<file path="config.mk">
export PLATFORM = ihp-sg13g2
export DESIGN_NAME = comm_master_uart
export DESIGN_NICKNAME = d
export VERILOG_FILES = /design/src/rtl/comm_pkg.sv /design/src/rtl/uart_tx.sv /design/src/rtl/comm_master_uart.sv
export SDC_FILE = /design/constraint.sdc
export NUM_CORES = 1
export LEC_CHECK = 0
export BUFFER_PORTS_ARGS = -buffer_cell sg13g2_buf_2
export CAP_MARGIN = 15
export CELL_PAD_IN_SITES_DETAIL_PLACEMENT = 1
export CELL_PAD_IN_SITES_GLOBAL_PLACEMENT = 1
export CORE_UTILIZATION = 52
export CTS_CLUSTER_SIZE = 6
export DETAILED_ROUTE_END_ITERATION = 16
export PLACE_DENSITY = 0.9
export SYNTH_ARGS = -nofsm -noshare
export SYNTH_HDL_FRONTEND = slang
export SYNTH_HIERARCHICAL = 1
export SYNTH_SLANG_ARGS = --single-unit
</file>
<file path="constraint.sdc">
create_clock -name clk -period 3.56 [get_ports clk]
set_clock_uncertainty 0.1 [all_clocks]
set_input_delay 0.89 -clock clk [delete_from_list [all_inputs] [get_ports clk]]
set_output_delay 0.89 -clock clk [all_outputs]
set_load 0.02 [all_outputs]
</file>
<file path="src/rtl/comm_pkg.sv">
// Shared types for the host-side command UART: frame sequencer and receiver states.
package comm_pkg;

  typedef enum logic [2:0] {IDLE, CMD, DATAH, DATAL, DONE} frame_state_e;

  typedef enum logic [1:0] {RX_IDLE, RX_START, RX_DATA, RX_STOP} rx_state_e;

  localparam int FRAME_BYTES = 3;

endpackage

</file>
<file path="src/rtl/uart_tx.sv">
// Byte-wide 8N1 transmitter; tx_done marks the last clock of the stop bit so a
// back-to-back trmt in that cycle starts the next start bit with no idle gap.
module uart_tx #(
  parameter int BAUD_DIV = 2604
) (
  input  logic       clk,
  input  logic       rst,
  input  logic       trmt,
  input  logic [7:0] tx_data,
  output logic       TX,
  output logic       tx_done
);

  localparam int CW = $clog2(BAUD_DIV);
  localparam logic [CW-1:0] BAUD_LAST = CW'(BAUD_DIV - 1);

  logic [CW-1:0] baud_cnt_q, baud_cnt_d;
  logic [3:0]    bit_cnt_q, bit_cnt_d;
  logic [8:0]    shift_q, shift_d;
  logic          busy_q, busy_d;
  logic          tx_q, tx_d;

  always_comb begin
    baud_cnt_d = baud_cnt_q;
    bit_cnt_d  = bit_cnt_q;
    shift_d    = shift_q;
    busy_d     = busy_q;
    tx_d       = tx_q;
    tx_done    = busy_q && (baud_cnt_q == '0) && (bit_cnt_q == '0);

    if (busy_q) begin
      if (baud_cnt_q == '0) begin
        baud_cnt_d = BAUD_LAST;
        if (bit_cnt_q == '0) begin
          busy_d = 1'b0;
          tx_d   = 1'b1;
        end else begin
          tx_d      = shift_q[0];
          shift_d   = {1'b1, shift_q[8:1]};
          bit_cnt_d = bit_cnt_q - 4'd1;
        end
      end else begin
        baud_cnt_d = baud_cnt_q - CW'(1);
      end
    end

    // shift holds data then stop; the start bit goes straight onto the line
    if (trmt && (!busy_q || tx_done)) begin
      busy_d     = 1'b1;
      tx_d       = 1'b0;
      baud_cnt_d = BAUD_LAST;
      bit_cnt_d  = 4'd9;
      shift_d    = {1'b1, tx_data};
    end
  end

  always_ff @(posedge clk or posedge rst) begin
    if (rst) begin
      baud_cnt_q <= '0;
      bit_cnt_q  <= '0;
      shift_q    <= '1;
      busy_q     <= 1'b0;
      tx_q       <= 1'b1;
    end else begin
      baud_cnt_q <= baud_cnt_d;
      bit_cnt_q  <= bit_cnt_d;
      shift_q    <= shift_d;
      busy_q     <= busy_d;
      tx_q       <= tx_d;
    end
  end

  assign TX = tx_q;

endmodule

</file>
<file path="src/rtl/comm_master_uart.sv">
// Host-side link: sends cmd/data-high/data-low frames over TX and captures
// single-byte responses from RX.
//  state | meaning
//  IDLE  | waiting for send_cmd; cmd byte launched on acceptance
//  CMD   | cmd byte on the line
//  DATAH | data[15:8] on the line
//  DATAL | data[7:0] on the line
//  DONE  | frame complete, frm_snt set
module comm_master_uart import comm_pkg::*; #(
  parameter int BAUD_DIV = 2604
) (
  input  logic        clk,
  input  logic        rst,
  input  logic        RX,
  output logic        TX,
  input  logic [7:0]  cmd,
  input  logic [15:0] data,
  input  logic        send_cmd,
  input  logic        clr_resp_rdy,
  output logic        frm_snt,
  output logic        resp_rdy,
  output logic [7:0]  resp
);

  localparam int CW = $clog2(BAUD_DIV);
  localparam logic [CW-1:0] RX_FULL = CW'(BAUD_DIV - 1);
  localparam logic [CW-1:0] RX_HALF = CW'(BAUD_DIV / 2 - 1);

  frame_state_e state_q, state_d;
  logic [15:0]  data_q, data_d;
  logic         frm_snt_q, frm_snt_d;
  logic         trmt, tx_done, accept;
  logic [7:0]   tx_byte;

  rx_state_e    rx_state_q, rx_state_d;
  logic         rx_meta_q, rx_sync_q, rx_last_q;
  logic [CW-1:0] rx_baud_q, rx_baud_d;
  logic [2:0]   rx_bit_q, rx_bit_d;
  logic [7:0]   rx_shift_q, rx_shift_d;
  logic [7:0]   resp_q, resp_d;
  logic         resp_rdy_q, resp_rdy_d;
  logic         rx_set;

  uart_tx #(.BAUD_DIV(BAUD_DIV)) u_tx (
    .clk     (clk),
    .rst     (rst),
    .trmt    (trmt),
    .tx_data (tx_byte),
    .TX      (TX),
    .tx_done (tx_done)
  );

  // cmd goes straight into the transmitter's shift register, which holds it
  always_comb begin
    state_d   = state_q;
    data_d    = data_q;
    frm_snt_d = frm_snt_q;
    trmt      = 1'b0;
    accept    = 1'b0;
    tx_byte   = cmd;
    case (state_q)
      IDLE: if (send_cmd) begin
        accept    = 1'b1;
        data_d    = data;
        frm_snt_d = 1'b0;
        trmt      = 1'b1;
        state_d   = CMD;
      end
      CMD: if (tx_done) begin
        trmt    = 1'b1;
        tx_byte = data_q[15:8];
        state_d = DATAH;
      end
      DATAH: if (tx_done) begin
        trmt    = 1'b1;
        tx_byte = data_q[7:0];
        state_d = DATAL;
      end
      DATAL: if (tx_done) begin
        frm_snt_d = 1'b1;
        state_d   = DONE;
      end
      DONE:    state_d = IDLE;
      default: state_d = IDLE;
    endcase
  end

  always_comb begin
    rx_state_d = rx_state_q;
    rx_baud_d  = rx_baud_q;
    rx_bit_d   = rx_bit_q;
    rx_shift_d = rx_shift_q;
    resp_d     = resp_q;
    rx_set     = 1'b0;
    case (rx_state_q)
      RX_IDLE: if (rx_last_q && !rx_sync_q) begin
        rx_state_d = RX_START;
        rx_baud_d  = RX_HALF;
      end
      RX_START: begin
        if (rx_baud_q == '0) begin
          rx_baud_d  = RX_FULL;
          rx_bit_d   = 3'd7;
          rx_state_d = rx_sync_q ? RX_IDLE : RX_DATA;
        end else rx_baud_d = rx_baud_q - CW'(1);
      end
      RX_DATA: begin
        if (rx_baud_q == '0) begin
          rx_shift_d = {rx_sync_q, rx_shift_q[7:1]};
          rx_baud_d  = RX_FULL;
          rx_bit_d   = rx_bit_q - 3'd1;
          if (rx_bit_q == '0) rx_state_d = RX_STOP;
        end else rx_baud_d = rx_baud_q - CW'(1);
      end
      RX_STOP: begin
        if (rx_baud_q == '0) begin
          rx_state_d = RX_IDLE;
          if (rx_sync_q) begin
            resp_d = rx_shift_q;
            rx_set = 1'b1;
          end
        end else rx_baud_d = rx_baud_q - CW'(1);
      end
      default: rx_state_d = RX_IDLE;
    endcase

    resp_rdy_d = resp_rdy_q;
    if (clr_resp_rdy || accept) resp_rdy_d = 1'b0;
    if (rx_set) resp_rdy_d = 1'b1;
  end

  always_ff @(posedge clk or posedge rst) begin
    if (rst) begin
      state_q    <= IDLE;
      data_q     <= '0;
      frm_snt_q  <= 1'b0;
      rx_state_q <= RX_IDLE;
      rx_meta_q  <= 1'b1;
      rx_sync_q  <= 1'b1;
      rx_last_q  <= 1'b1;
      rx_baud_q  <= '0;
      rx_bit_q   <= '0;
      rx_shift_q <= '0;
      resp_q     <= '0;
      resp_rdy_q <= 1'b0;
    end else begin
      state_q    <= state_d;
      data_q     <= data_d;
      frm_snt_q  <= frm_snt_d;
      rx_state_q <= rx_state_d;
      rx_meta_q  <= RX;
      rx_sync_q  <= rx_meta_q;
      rx_last_q  <= rx_sync_q;
      rx_baud_q  <= rx_baud_d;
      rx_bit_q   <= rx_bit_d;
      rx_shift_q <= rx_shift_d;
      resp_q     <= resp_d;
      resp_rdy_q <= resp_rdy_d;
    end
  end

  assign frm_snt  = frm_snt_q;
  assign resp_rdy = resp_rdy_q;
  assign resp     = resp_q;

endmodule

</file>
==> qor_table.md, run 1 <==
| Quantity | Reported | Unit |
| --- | --- | --- |
| Number of buffers created by CTS | 17 | - |
| Relative max-transition margin | 78.8 | % |
| Detailed-route vias per instance | 7.00 | - |
| ANT cells | 0 | - |
| Well-Tap Cells | 0 | - |
| Total setup violations reported at the end of the flow | 0 | - |
| Share of the core filled with cells in the final layout | 59.6 | % |
| Post-cts hold buffer count | 0 | - |
| Crit path arrival time | 2620 | ps |
| Number of DRC markers in iteration 0 | 311 | - |
| Root Buffer Master | buf_4 | - |
| CP startpoint kind | register | - |
| Fmax | 395 | MHz |
| DP HPWL | 10.6 | mm |
| Initial Utilization | 53.7 | % |
| Req. time, crit path | 3640 | ps |
| Reported max-cap violation count | 0 | - |
| Num rows | 31 | - |
| Class of the most critical setup path | register to register | - |
| Final Hold Vio Count | 0 | - |
| Maximum ir drop on the vdd rail | 0.00313 | V |
| Post-synth design cell area | 0.00758 | mm² |
| Crit share post-route | 71.1 | % |
| Average cell area after synthesis | 18.2 | µm² |
| Post-synthesis net count | 446 | - |
| Overall global routing resource usage | 9.10 | % |
| CTS tree | built | - |
| Slew Viols, Final | 0 | - |
| Clock Sink Count | 83 | - |
| Biggest fanout along the worst timing path | 8 | - |
| Time the final worst path needs with I/O delays and setup | 2530 | ps |
| Launching element of the worst setup path | u_tx/baud_cnt_q[0] | - |
| Worst reg2reg startpoint | u_tx/baud_cnt_q[0] | - |
| Worst Hold Class | register to register | - |
| GR Overflow Total | 0 | - |
| NumNets Final | 518 | - |
| Die X | 156 | µm |
| Maximum level of the CTS H-tree | 4 | - |
| Worst setup path endpoint | u_tx/shift_q[6] | - |
| Number of synthesized register bits | 83 | - |
| Drt first pass iters | 4 | - |
| Number of port buffers | 39 | - |
| Die boundary height | 156 | µm |
| Share of synthesized area occupied by flip-flops and latches | 53.6 | % |
| Area Overhead vs Synth | 11.1 | % |
| Setup repair bufs after CTS | 0 | - |
| Number of fill cells in the layout | 903 | - |
| Proportion of layout cells with a drive suffix above 1 | 13.0 | % |
| Global placer's final weighted congestion | 0.448 | - |
| Number of instances in the synthesized netlist | 417 | - |
| Area of the die | 0.0243 | mm² |
| Ratio of total power to cell area | 254 | mW/mm² |
| Outcome | finished, violations left | - |
| Average wire per standard cell | 31.1 | µm |
| Total via count after detailed routing | 3499 | - |
| Largest buffer count on any clock path | 2 | - |
| Transition at the pin with the smallest max-transition slack | 531 | ps |
| Reg-to-reg critical path endpoint | u_tx/shift_q[6] | - |
| Core ar. | 0.0141 | mm² |
| Setup TNS | 0 | ps |
| Ys Warns | 4 | - |
| Failing checks | max-fanout violations | - |
| Wire length of the first global-routing pass | 25.2 | mm |
| Number of antenna violations at the first check in global routing | 0 | - |
| Pin count of the biggest net entering global routing | 17 | - |
| Antenna-violating nets left | 0 | - |
| CP endpoint kind | register | - |
| Cell leakage power | 354 | nW |
| Post-CTS Resized | 0 | - |
| Count of distinct cell types in the synthesized netlist | 33 | - |
| Vias in the first global route | 3650 | - |
| Cell depth of the worst flop-to-flop path | 10 | - |
| Primary flip-flop cell chosen by synthesis mapping | dfrbpq_1 | - |
| Post-Route WL | 15.5 | mm |
| Max-fanout violation count | 1 | - |
| Clock transition at the register clock pins on the worst setup and hold paths after CTS | 40 | ps |
| Residual DRC count | 0 | - |
| Clock latency on the worst-skew pair | 330 | ps |
| Setup repair after global routing missed its margin | false | - |
| I/O pin cnt | 40 | - |
| Worst R2R Setup Slack | 1030 | ps |
## power breakdown
| part | internal, mW | switching, mW |
|---|---|---|
| logic | 0.0705 | 0.0870 |
| clock network | 0.350 | 0.265 |
| registers | 1.32 | 0.0524 |
| total | 1.74 | 0.405 |
## per-stage QoR
| step | instances | power, mW | worst slack [ps] | hold slack (ps) | area [µm²] |
|---|---|---|---|---|---|
| floorplan | 417 | 1.47 | 1360 | 83.6 | 7580 |
| global placement | 470 | 1.51 | 1340 | 84.7 | 7960 |
| detailed placement | 470 | 1.52 | 1190 | 84.8 | 7960 |
| CTS | 500 | 2.15 | 1100 | 97.7 | 8420 |
| global route | 500 | 2.21 | 754 | 100 | 8420 |
| finish | 500 | 2.14 | 1030 | 94.2 | 8420 |
## cells in the mapped netlist (3+ instances only)
cell      instances  area share (%)
nor4_1            8             1.1
nor2b_1          12             1.4
nor4_2            4             1.1
nor3_1           11             1.3
a221oi_1          8             1.5
o21ai_1          33             3.9
nor2_1           25             2.4
nand2_1          23             2.2
mux2_1           35             8.4
a22oi_1          14             2.0
dfrbpq_1         83              54
nand2b_1          9             1.1
inv_1            26             1.9
buf_4             3            0.57
a21o_1           17             2.8
buf_8             3            0.93
buf_1            14             1.3
nand4_1          17             2.4
nand3_1          14             1.7
and2_1            9             1.1
or4_1             6             1.1
buf_2             4            0.48
a21oi_1          21             2.5
or2_1             4            0.48
## logic make-up (layout without fill, tap and decap cells)
group                  Yosys count  in the layout  synth area share (%)
XOR/XNOR                         2              2                 0.383
buffers and inverters           52            135                  5.39
multiplexers                    35             35                  8.38
flip-flops                      83             83                  53.6
AO/OA/AOI/OAI                   93             93                  12.8
AND/OR/NAND/NOR                152            152                  19.4
## worst min-delay path by stage
stage               slack [ps]  cells past startpoint        end  startpoint
floorplan                   80                      0  rx_sync_q   rx_meta_q
global placement            80                      0  rx_sync_q   rx_meta_q
detailed placement          80                      0  rx_sync_q   rx_meta_q
CTS                        100                      0  rx_sync_q   rx_meta_q
global route               100                      0  rx_sync_q   rx_meta_q
finish                      90                      0  rx_sync_q   rx_meta_q
## state kept, by name, summed over array words and instances, names as in the netlist, 3 cells and up
signal / count
data_q: 16
rx_baud_q: 12
u_tx/baud_cnt_q: 12
resp: 8
rx_shift_q: 8
u_tx/shift_q: 8
u_tx/bit_cnt_q: 4
rx_bit_q: 3
state_q: 3
## critical path: stages, from the launching register on
cell      delay [ps]
dfrbpq_1         240
nor4_1           470
nand4_1          370
nor2_1           250
o21ai_1          120
nand2_1          140
buf_1            170
inv_2            100
o21ai_1           60
o21ai_1          160
a221oi_1         180
## final cells by class
cell class,instances,area (µm²),area share [%]
inverters,28,156,1.85
repair buffers,77,630,7.48
multi-input cells,282,3110,36.9
flip-flops and latches,83,4070,48.3
clock buffers,17,392,4.65
clock inverters,13,70.8,0.840
## routing by layer
metal   routed length (µm)  part of all wire, %  global-route usage, %
Metal2                8670                   56                   25.3
Metal4                 672                  4.3                  0.226
Metal3                6190                   40                   12.4
Metal5                   0                    0                      0
## cell usage in the layout (no fill, tap or decap), drive strengths merged
| cell type | instances |
|---|---|
| and2 | 9 |
| and4 | 1 |
| nor2 | 25 |
| nand2 | 23 |
| nor4 | 12 |
| nand3b | 2 |
| a221oi | 8 |
| nand3 | 14 |
| nand4 | 17 |
| nor3 | 12 |
| or4 | 7 |
| o21ai | 33 |
| mux2 | 35 |
| buf | 94 |
| or2 | 4 |
| a21oi | 21 |
| and3 | 2 |
| nand2b | 9 |
| a21o | 17 |
| a22oi | 14 |
| or3 | 3 |
| xnor2 | 2 |
| dfrbpq | 83 |
| inv | 41 |
| nor2b | 12 |
Power figures use the tool's default switching activity.
==> inputs of run 2 (changes only) <==
--- a/config.mk
+++ b/config.mk
@@ -5,14 +5,15 @@
 export SDC_FILE = /design/constraint.sdc
 export NUM_CORES = 1
 export LEC_CHECK = 0
+export ABC_AREA = 1
 export BUFFER_PORTS_ARGS = -buffer_cell sg13g2_buf_2
 export CAP_MARGIN = 15
 export CELL_PAD_IN_SITES_DETAIL_PLACEMENT = 1
 export CELL_PAD_IN_SITES_GLOBAL_PLACEMENT = 1
-export CORE_UTILIZATION = 52
+export CORE_UTILIZATION = 47
 export CTS_CLUSTER_SIZE = 6
 export DETAILED_ROUTE_END_ITERATION = 16
-export PLACE_DENSITY = 0.9
+export PLACE_DENSITY = 0.84
 export SYNTH_ARGS = -nofsm -noshare
 export SYNTH_HDL_FRONTEND = slang
 export SYNTH_HIERARCHICAL = 1
==> constraint.sdc (replaced) <==
create_clock -name clk -period 2.4 [get_ports clk]
set_clock_uncertainty 0.1 [all_clocks]
set_input_delay 0.6 -clock clk [delete_from_list [all_inputs] [get_ports clk]]
set_output_delay 0.6 -clock clk [all_outputs]
set_load 0.02 [all_outputs]
==> run 2 against run 1 <==
Critical path depth is 5 higher. Largest power group unchanged. Sequential cell count is the same. Global-route usage decreased by 1.4 points. The run still ends with max-fanout violations unresolved. Total power rose by 58%. Non-clock buffer count up 6.
==> qor_table.md, run 2 <==
| Quantity | Reported | Unit | Change |
| --- | --- | --- | --- |
| Outcome | finished, violations left | - | unchanged |
| Failing checks | max-fanout violations | - | unchanged |
| Post-synthesis xor/xnor area fraction | 2.31 | % | was 0.383% |
| Crit path largest cell delay | 210 | ps | was 470 ps |
| Cell area reported after detailed placement | 0.00799 | mm² | was 0.00796 mm² |
| GR Overflow Total | 0 | - | unchanged |
| Register Area | 0.00407 | mm² | unchanged |
| Top cell family by delay on the critical path | simple AND/OR/NAND/NOR gates | - | unchanged |
| Logic gate share of total power | 11.3 | % | was 7.4% |
| Well-Tap Cells | 0 | - | unchanged |
| Transition at the pin with the smallest max-transition slack | 348 | ps | was 531 ps |
| Cell leakage power | 434 | nW | was 354 nW |
| Most frequent standard cell in the layout excluding fill and tap cells | nand2_1 | - | was dfrbpq_1 |
| Ys Warns | 4 | - | unchanged |
| Time the final worst path needs with I/O delays and setup | 2290 | ps | was 2530 ps |
| Main combinational cell family by area after synthesis | simple AND/OR/NAND/NOR gates | - | unchanged |
| Largest regs | data_q (16), rx_baud_q (12), u_tx/baud_cnt_q (12) | - | unchanged |
| NumNets Final | 588 | - | was 518 |
| Final Hold Vio Count | 0 | - | unchanged |
| Ranking of synthesized cells by area | dfrbpq_1 54%, nand2_1 9.1%, o21ai_1 6.9%, inv_1 4.5%, mux2_1 3.9% | - | was dfrbpq_1 54%, mux2_1 8.4%, o21ai_1 3.9%, a21o_1 2.8%, a21oi_1 2.5% |
| Post-Route WL | 14.6 | mm | was 15.5 mm |
| Average wire per standard cell | 25.6 | µm | was 31.1 µm |
| Internal power of the cells | 2.70 | mW | was 1.74 mW |
| Reported max-cap violation count | 0 | - | unchanged |
| Worst-path cell with the longest stage delay | dfrbpq_1 | - | was nor4_1 |
| Relative max-transition margin | 86.1 | % | was 78.8% |
| CP endpoint kind | register | - | unchanged |
| Core ar. | 0.0157 | mm² | was 0.0141 mm² |
| Total non-filler cell area in the finished layout | 0.00853 | mm² | was 0.00842 mm² |
| Worst-case hold slack | 98.4 | ps | was 94.2 ps |
| Clock Sink Count | 83 | - | unchanged |
| Residual DRC count | 0 | - | unchanged |
| Slew Viols, Final | 0 | - | unchanged |
| Sw Share | 20.0 | % | was 18.9% |
| Worst Hold Class | register to register | - | unchanged |
| Clock latency on the worst-skew pair | 340 | ps | was 330 ps |
| Sw Pwr | 0.674 | mW | was 0.405 mW |
| Compound-Gate Fraction of Synth Area | 12.6 | % | was 12.8% |
| Num rows | 33 | - | was 31 |
| Die boundary height | 162 | µm | was 156 µm |
| Cell taking the most area after synthesis | dfrbpq_1 | - | unchanged |
| Worst slack after detailed placement | 12.0 | ps | was 1190 ps |
| Max-fanout violation count | 1 | - | unchanged |
| Post-synthesis net count | 498 | - | was 446 |
| Detailed-route vias per instance | 6.13 | - | was 7.00 |
| Drt first pass iters | 4 | - | unchanged |
| Simple-gate share of the synthesized area | 20.4 | % | was 19.4% |
| Share of synthesized area occupied by flip-flops and latches | 54.0 | % | was 53.6% |
| Class of the most critical setup path | register to register | - | unchanged |
| Register bank with the most flops | data_q | - | unchanged |
| Overall global routing resource usage | 7.72 | % | was 9.10% |
| Vias in the first global route | 3643 | - | was 3650 |
| CP bufs+invs | 4 | - | was 2 |
| Primary flip-flop cell chosen by synthesis mapping | dfrbpq_1 | - | unchanged |
| Dominant cell by count in the synthesized netlist | nand2_1 | - | was dfrbpq_1 |
| Largest buffer count on any clock path | 2 | - | unchanged |
| ANT cells | 0 | - | unchanged |
| Commonest cells in the synthesized netlist | 94 x nand2_1, 83 x dfrbpq_1, 62 x inv_1 | - | was 83 x dfrbpq_1, 35 x mux2_1, 33 x o21ai_1 |
| CP startpoint kind | register | - | unchanged |
| Pin count of the biggest net entering global routing | 17 | - | unchanged |
| Yosys top cell area share | 54.0 | % | was 53.6% |
| Commonest cells after routing, fill and taps aside | 94 x nand2_1, 83 x dfrbpq_1, 74 x inv_1, 57 x o21ai_1, 45 x buf_2 | - | was 83 x dfrbpq_1, 39 x inv_1, 39 x buf_2, 38 x buf_1, 35 x mux2_1 |
| Non-filler cells in the finished layout | 570 | - | was 500 |
| Count of placed standard cells including taps | 533 | - | was 470 |
| Req. time, crit path | 2480 | ps | was 3640 ps |
| Number of buffers created by CTS | 17 | - | unchanged |
| Clock transition at the register clock pins on the worst setup and hold paths after CTS | 30 | ps | was 40 ps |
| Initial Utilization | 47.8 | % | was 53.7% |
| Proportion of synthesized area in mux cells | 3.85 | % | was 8.38% |
| CTS tree | built | - | unchanged |
| Number of DRC markers in iteration 0 | 139 | - | was 311 |
| Wire length of the first global-routing pass | 23.3 | mm | was 25.2 mm |
| Root Buffer Master | buf_4 | - | unchanged |
| Number of port buffers | 39 | - | unchanged |
| Post-synth design cell area | 0.00753 | mm² | was 0.00758 mm² |
| Proportion of layout cells with a drive suffix above 1 | 14.4 | % | was 13.0% |
| I/O pin cnt | 40 | - | unchanged |
| Total via count after detailed routing | 3495 | - | was 3499 |
| Maximum ir drop on the vdd rail | 0.00490 | V | was 0.00313 V |
| Number of instances in the synthesized netlist | 469 | - | was 417 |
| Crit share post-route | 95.5 | % | was 71.1% |
| Total setup violations reported at the end of the flow | 0 | - | unchanged |
| Area Overhead vs Synth | 13.2 | % | was 11.1% |
| Die X | 162 | µm | was 156 µm |
| Maximum level of the CTS H-tree | 4 | - | unchanged |
| Number of synthesized register bits | 83 | - | unchanged |
| Share of power burned in the clock network | 26.5 | % | was 28.8% |
| Share of the core filled with cells in the final layout | 54.1 | % | was 59.6% |
| Final worst setup slack | 109 | ps | was 1030 ps |
| Max FFs per register | 16 | - | unchanged |
| Number of antenna violations at the first check in global routing | 0 | - | unchanged |
| Multi-input gate area | 0.00295 | mm² | was 0.00311 mm² |
| Ratio of total power to cell area | 395 | mW/mm² | was 254 mW/mm² |
| Global placer's final weighted congestion | 0.503 | - | was 0.448 |
| Average cell area after synthesis | 16.1 | µm² | was 18.2 µm² |
| Crit path arrival time | 2370 | ps | was 2620 ps |
| Number of fill cells in the layout | 1087 | - | was 903 |
| Area of the die | 0.0261 | mm² | was 0.0243 mm² |
| Ordered list of cells on the worst path | nor2_2 > nand4_1 > nor3_2 > nand3_1 > nor3_2 > nand3_1 > inv_1 > buf_2 > buf_2 > inv_1 > nand2_1 > o21ai_1 > a21oi_1 > nand2_1 > o21ai_1 | - | was nor4_1 > nand4_1 > nor2_1 > o21ai_1 > nand2_1 > buf_1 > inv_2 > o21ai_1 > o21ai_1 > a221oi_1 |
| Count of distinct cell types in the synthesized netlist | 26 | - | was 33 |
| Fmax | 437 | MHz | was 395 MHz |
| Antenna-violating nets left | 0 | - | unchanged |
| Share of power burned in registers | 62.2 | % | was 63.9% |
| DP HPWL | 11.0 | mm | was 10.6 mm |
| Biggest fanout along the worst timing path | 8 | - | unchanged |
[run 2: logic make-up (layout without fill, tap and decap cells)]
family	after synthesis	after routing
buffers and inverters	76	177
AO/OA/AOI/OAI	99	99
AND/OR/NAND/NOR	183	183
XOR/XNOR	12	12
multiplexers	16	16
flip-flops	83	83
[run 2: worst paths after layout]
check,from,to,slack [ps],cells past startpoint
hold / removal,rx_meta_q,rx_sync_q,100,0
max in group asynchronous,rst,frm_snt,1160,4
setup / recovery,u_tx/baud_cnt_q[0],state_q[0],110,15
hold reg to reg,rx_meta_q,rx_sync_q,100,0
setup reg to reg,u_tx/baud_cnt_q[0],state_q[0],110,15
min in group asynchronous,rst,u_tx/baud_cnt_q[4],510,2
[run 2: layout make-up]
type	instances	share of cell area (%)
clock buffer	17	4.60
multi-input combinational	310	34.6
clock inverter	13	0.830
inverter	64	4.19
timing repair buffer	83	8.11
sequential	83	47.7
[run 2: worst register-to-register path: cells and delay by family, from the launching register on]
kind / cells / stage delay (ps)
buffers and inverters: 4 / 380
AOI/OAI and AO/OA: 3 / 320
DFF: 1 / 210
and+or+nand+nor: 8 / 1130
[run 2: routing by layer]
metal | vias up | wire, µm | global-route usage (%)
Metal1 | 1798 | - | -
Metal2 | 1618 | 8230 | 20.3
Metal3 | 79 | 5880 | 11.4
Metal4 | 0 | 460 | 0.156
Metal5 | - | 0 | 0
[run 2: timing repair]
action / CTS / global route
resized for setup: 0 / 6
endpoints found under the hold margin: 0 / 0
setup buffers: 0 / 7
setup endpoints to repair: 0 / 23
hold buffers: 0 / 0
[run 2: power groups by stage]
stage | sequential [mW] | clock [mW] | combinational (mW)
after floorplan | 2.10 | 0 | 0.303
after global placement | 2.11 | 0 | 0.358
after detailed placement | 2.12 | 0 | 0.378
after CTS | 2.10 | 0.910 | 0.384
after global routing | 2.11 | 0.971 | 0.440
final | 2.10 | 0.892 | 0.381
[run 2: metrics by stage]
| stage | total power, mW | TNS [ps] |
|---|---|---|
| floorplan | 2.40 | 0 |
| global placement | 2.47 | 0 |
| detailed placement | 2.50 | 0 |
| CTS | 3.39 | 0 |
| global route | 3.52 | -631 |
| finish | 3.37 | 0 |
==> inputs of run 3 (changes only) <==
--- a/config.mk
+++ b/config.mk
@@ -5,13 +5,12 @@
 export SDC_FILE = /design/constraint.sdc
 export NUM_CORES = 1
 export LEC_CHECK = 0
-export ABC_AREA = 1
 export BUFFER_PORTS_ARGS = -buffer_cell sg13g2_buf_2
 export CAP_MARGIN = 15
 export CELL_PAD_IN_SITES_DETAIL_PLACEMENT = 1
 export CELL_PAD_IN_SITES_GLOBAL_PLACEMENT = 1
-export CORE_UTILIZATION = 47
-export CTS_CLUSTER_SIZE = 6
+export CORE_UTILIZATION = 48
+export CTS_CLUSTER_SIZE = 7
 export DETAILED_ROUTE_END_ITERATION = 16
 export PLACE_DENSITY = 0.84
 export SYNTH_ARGS = -nofsm -noshare
==> run 3 against run 2 <==
The run still ends with max-fanout violations unresolved. Worst setup slack gained 380 ps. Design area shrank 1.3%. Worst hold slack is essentially flat. Combinational power shrank 43%. Total power shrank 6.8%. Sequential share of layout area grew 0.64 points. Die area shrank 1.1%. Global-route usage is essentially flat. Wire length shrank 2.1%. Critical path type unchanged.
==> qor_table.md, run 3 (synthesized netlist as in run 1, its figures left out) <==
| Quantity | Reported | Unit | Change |
| --- | --- | --- | --- |
| Worst Hold Class | register to register | - | unchanged |
| Top cell family by delay on the critical path | simple AND/OR/NAND/NOR gates | - | unchanged |
| ANT cells | 0 | - | unchanged |
| CTS tree | built | - | unchanged |
| Largest buffer count on any clock path | 2 | - | unchanged |
| Worst-path cell with the longest stage delay | nand4_1 | - | was dfrbpq_1 |
| Core ar. | 0.0152 | mm² | was 0.0157 mm² |
| Req. time, crit path | 2520 | ps | was 2480 ps |
| Area of the die | 0.0258 | mm² | was 0.0261 mm² |
| Num rows | 32 | - | was 33 |
| Post-CTS Resized | 0 | - | unchanged |
| Post-cts hold buffer count | 0 | - | unchanged |
| Commonest cells after routing, fill and taps aside | 83 x dfrbpq_1, 39 x inv_1, 39 x buf_2, 37 x buf_1, 35 x mux2_1 | - | was 94 x nand2_1, 83 x dfrbpq_1, 74 x inv_1, 57 x o21ai_1, 45 x buf_2 |
| Total setup violations reported at the end of the flow | 0 | - | unchanged |
| Fmax | 522 | MHz | was 437 MHz |
| DP HPWL | 10.7 | mm | was 11.0 mm |
| Ratio of total power to cell area | 374 | mW/mm² | was 395 mW/mm² |
| Biggest fanout along the worst timing path | 6 | - | was 8 |
| Maximum ir drop on the vdd rail | 0.00467 | V | was 0.00490 V |
| Crit path arrival time | 2040 | ps | was 2370 ps |
| NumNets Final | 517 | - | was 588 |
| Clock latency on the worst-skew pair | 330 | ps | was 340 ps |
| Clock transition at the register clock pins on the worst setup and hold paths after CTS | 30 | ps | about the same |
| I/O pin cnt | 40 | - | unchanged |
| Largest regs | data_q (16), rx_baud_q (12), u_tx/baud_cnt_q (12) | - | unchanged |
| Number of port buffers | 39 | - | unchanged |
| Root Buffer Master | buf_4 | - | unchanged |
| Overall global routing resource usage | 7.70 | % | was 7.72% |
| CP endpoint kind | register | - | unchanged |
| Number of buffers created by CTS | 17 | - | unchanged |
| Max-fanout violation count | 1 | - | unchanged |
| Residual DRC count | 0 | - | unchanged |
| Proportion of layout cells with a drive suffix above 1 | 13.0 | % | was 14.4% |
| Cell leakage power | 416 | nW | was 434 nW |
| Die X | 161 | µm | was 162 µm |
| Well-Tap Cells | 0 | - | unchanged |
| Initial Utilization | 50.0 | % | was 47.8% |
| Slew Viols, Final | 0 | - | unchanged |
| Failing checks | max-fanout violations | - | unchanged |
| Metal4 routed wirelength | 414 | µm | was 460 µm |
| Post-Route WL | 14.3 | mm | was 14.6 mm |
| Ordered list of cells on the worst path | nor4_2 > nand4_1 > nor2_1 > o21ai_1 > nand2_1 > buf_1 > nand2b_1 > and3_1 > a21o_1 | - | was nor2_2 > nand4_1 > nor3_2 > nand3_1 > nor3_2 > nand3_1 > inv_1 > buf_2 > buf_2 > inv_1 > nand2_1 > o21ai_1 > a21oi_1 > nand2_1 > o21ai_1 |
| Maximum level of the CTS H-tree | 4 | - | unchanged |
| Setup TNS | 0 | ps | unchanged |
| Clock Sink Count | 83 | - | unchanged |
| Relative max-transition margin | 83.6 | % | was 86.1% |
| Setup repair after global routing missed its margin | false | - |  |
| Drt first pass iters | 5 | - | was 4 |
| Average wire per standard cell | 28.6 | µm | was 25.6 µm |
| CP startpoint kind | register | - | unchanged |
| GR Overflow Total | 0 | - | unchanged |
| Routed wire length on Metal3 | 5.71 | mm | was 5.88 mm |
| Class of the most critical setup path | register to register | - | unchanged |
| Max FFs per register | 16 | - | unchanged |
| Pin count of the biggest net entering global routing | 17 | - | unchanged |
| Register bank with the most flops | data_q | - | unchanged |
| Reported max-cap violation count | 0 | - | unchanged |
| Detailed-route vias per instance | 6.75 | - | was 6.13 |
| Number of DRC markers in iteration 0 | 194 | - | was 139 |
| Final Hold Vio Count | 0 | - | unchanged |
| Routed length on Metal2 | 8.14 | mm | was 8.23 mm |
| Worst-case hold slack | 97.9 | ps | was 98.4 ps |
| Area Overhead vs Synth | 11.0 | % | was 13.2% |
| Global placer's final weighted congestion | 0.453 | - | was 0.503 |
| Crit path largest cell delay | 310 | ps | was 210 ps |
| Vias in the first global route | 3563 | - | was 3643 |
| Total via count after detailed routing | 3368 | - | was 3495 |
| Antenna-violating nets left | 0 | - | unchanged |
| Most frequent standard cell in the layout excluding fill and tap cells | dfrbpq_1 | - | was nand2_1 |
| Time the final worst path needs with I/O delays and setup | 1910 | ps | was 2290 ps |
| Die boundary height | 161 | µm | was 162 µm |
| CP bufs+invs | 1 | - | was 4 |
| Setup repair bufs after CTS | 0 | - | unchanged |
| Number of antenna violations at the first check in global routing | 0 | - | unchanged |
| Transition at the pin with the smallest max-transition slack | 411 | ps | was 348 ps |
| Crit share post-route | 79.8 | % | was 95.5% |
| Cell area reported after detailed placement | 0.00795 | mm² | was 0.00799 mm² |
| Total non-filler cell area in the finished layout | 0.00841 | mm² | was 0.00853 mm² |
| Wire length of the first global-routing pass | 23.2 | mm | was 23.3 mm |
| Outcome | finished, violations left | - | unchanged |
## run 3: path summary, 6_finish.rpt
check	start	end	slack (ps)	cells after the start
max	u_tx/baud_cnt_q[8]	u_tx/baud_cnt_q[10]	490	9
min	rx_meta_q	rx_sync_q	100	0
max reg2reg	u_tx/baud_cnt_q[8]	u_tx/baud_cnt_q[10]	490	9
min reg2reg	rx_meta_q	rx_sync_q	100	0
max in group asynchronous	rst	rx_shift_q[4]	1140	4
min in group asynchronous	rst	u_tx/baud_cnt_q[0]	530	2
## run 3: power breakdown
group	total, mW	internal [mW]	switching [mW]
Sequential	2.03	1.95	0.0748
Combinational	0.219	0.104	0.115
Clock	0.899	0.519	0.380
## run 3: metal layers
layer | vias up | track usage, % | share of wire (%)
Metal1 | 1712 | - | -
Metal2 | 1579 | 21.1 | 57
Metal3 | 77 | 10.9 | 40
Metal4 | 0 | 0.0350 | 2.9
Metal5 | - | 0 | 0
## run 3: per-stage QoR
stage	power, mW	utilization (%)	std cells	worst slack [ps]
after floorplan	2.19	-	417	463
after global placement	2.24	52.5	469	606
after detailed placement	2.26	52.5	469	520
after CTS	3.16	55.5	499	495
after global routing	3.25	55.5	499	279
final	3.14	55.5	499	485
## run 3: area by class of cell
class	instances	area, µm²
Fill cell	994	6740
Sequential cell	83	4070
Multi-Input combinational cell	282	3110
Timing Repair Buffer	76	622
Clock buffer	17	392
Inverter	28	156
Clock inverter	13	70.8
## run 3: worst register-to-register path: cells and delay by family (launching register included)
family / cells / stage delay, ps
AO/OA/AOI/OAI: 2 / 190
buffers and inverters: 1 / 140
flip-flops: 1 / 230
AND/OR/NAND/NOR: 6 / 1150
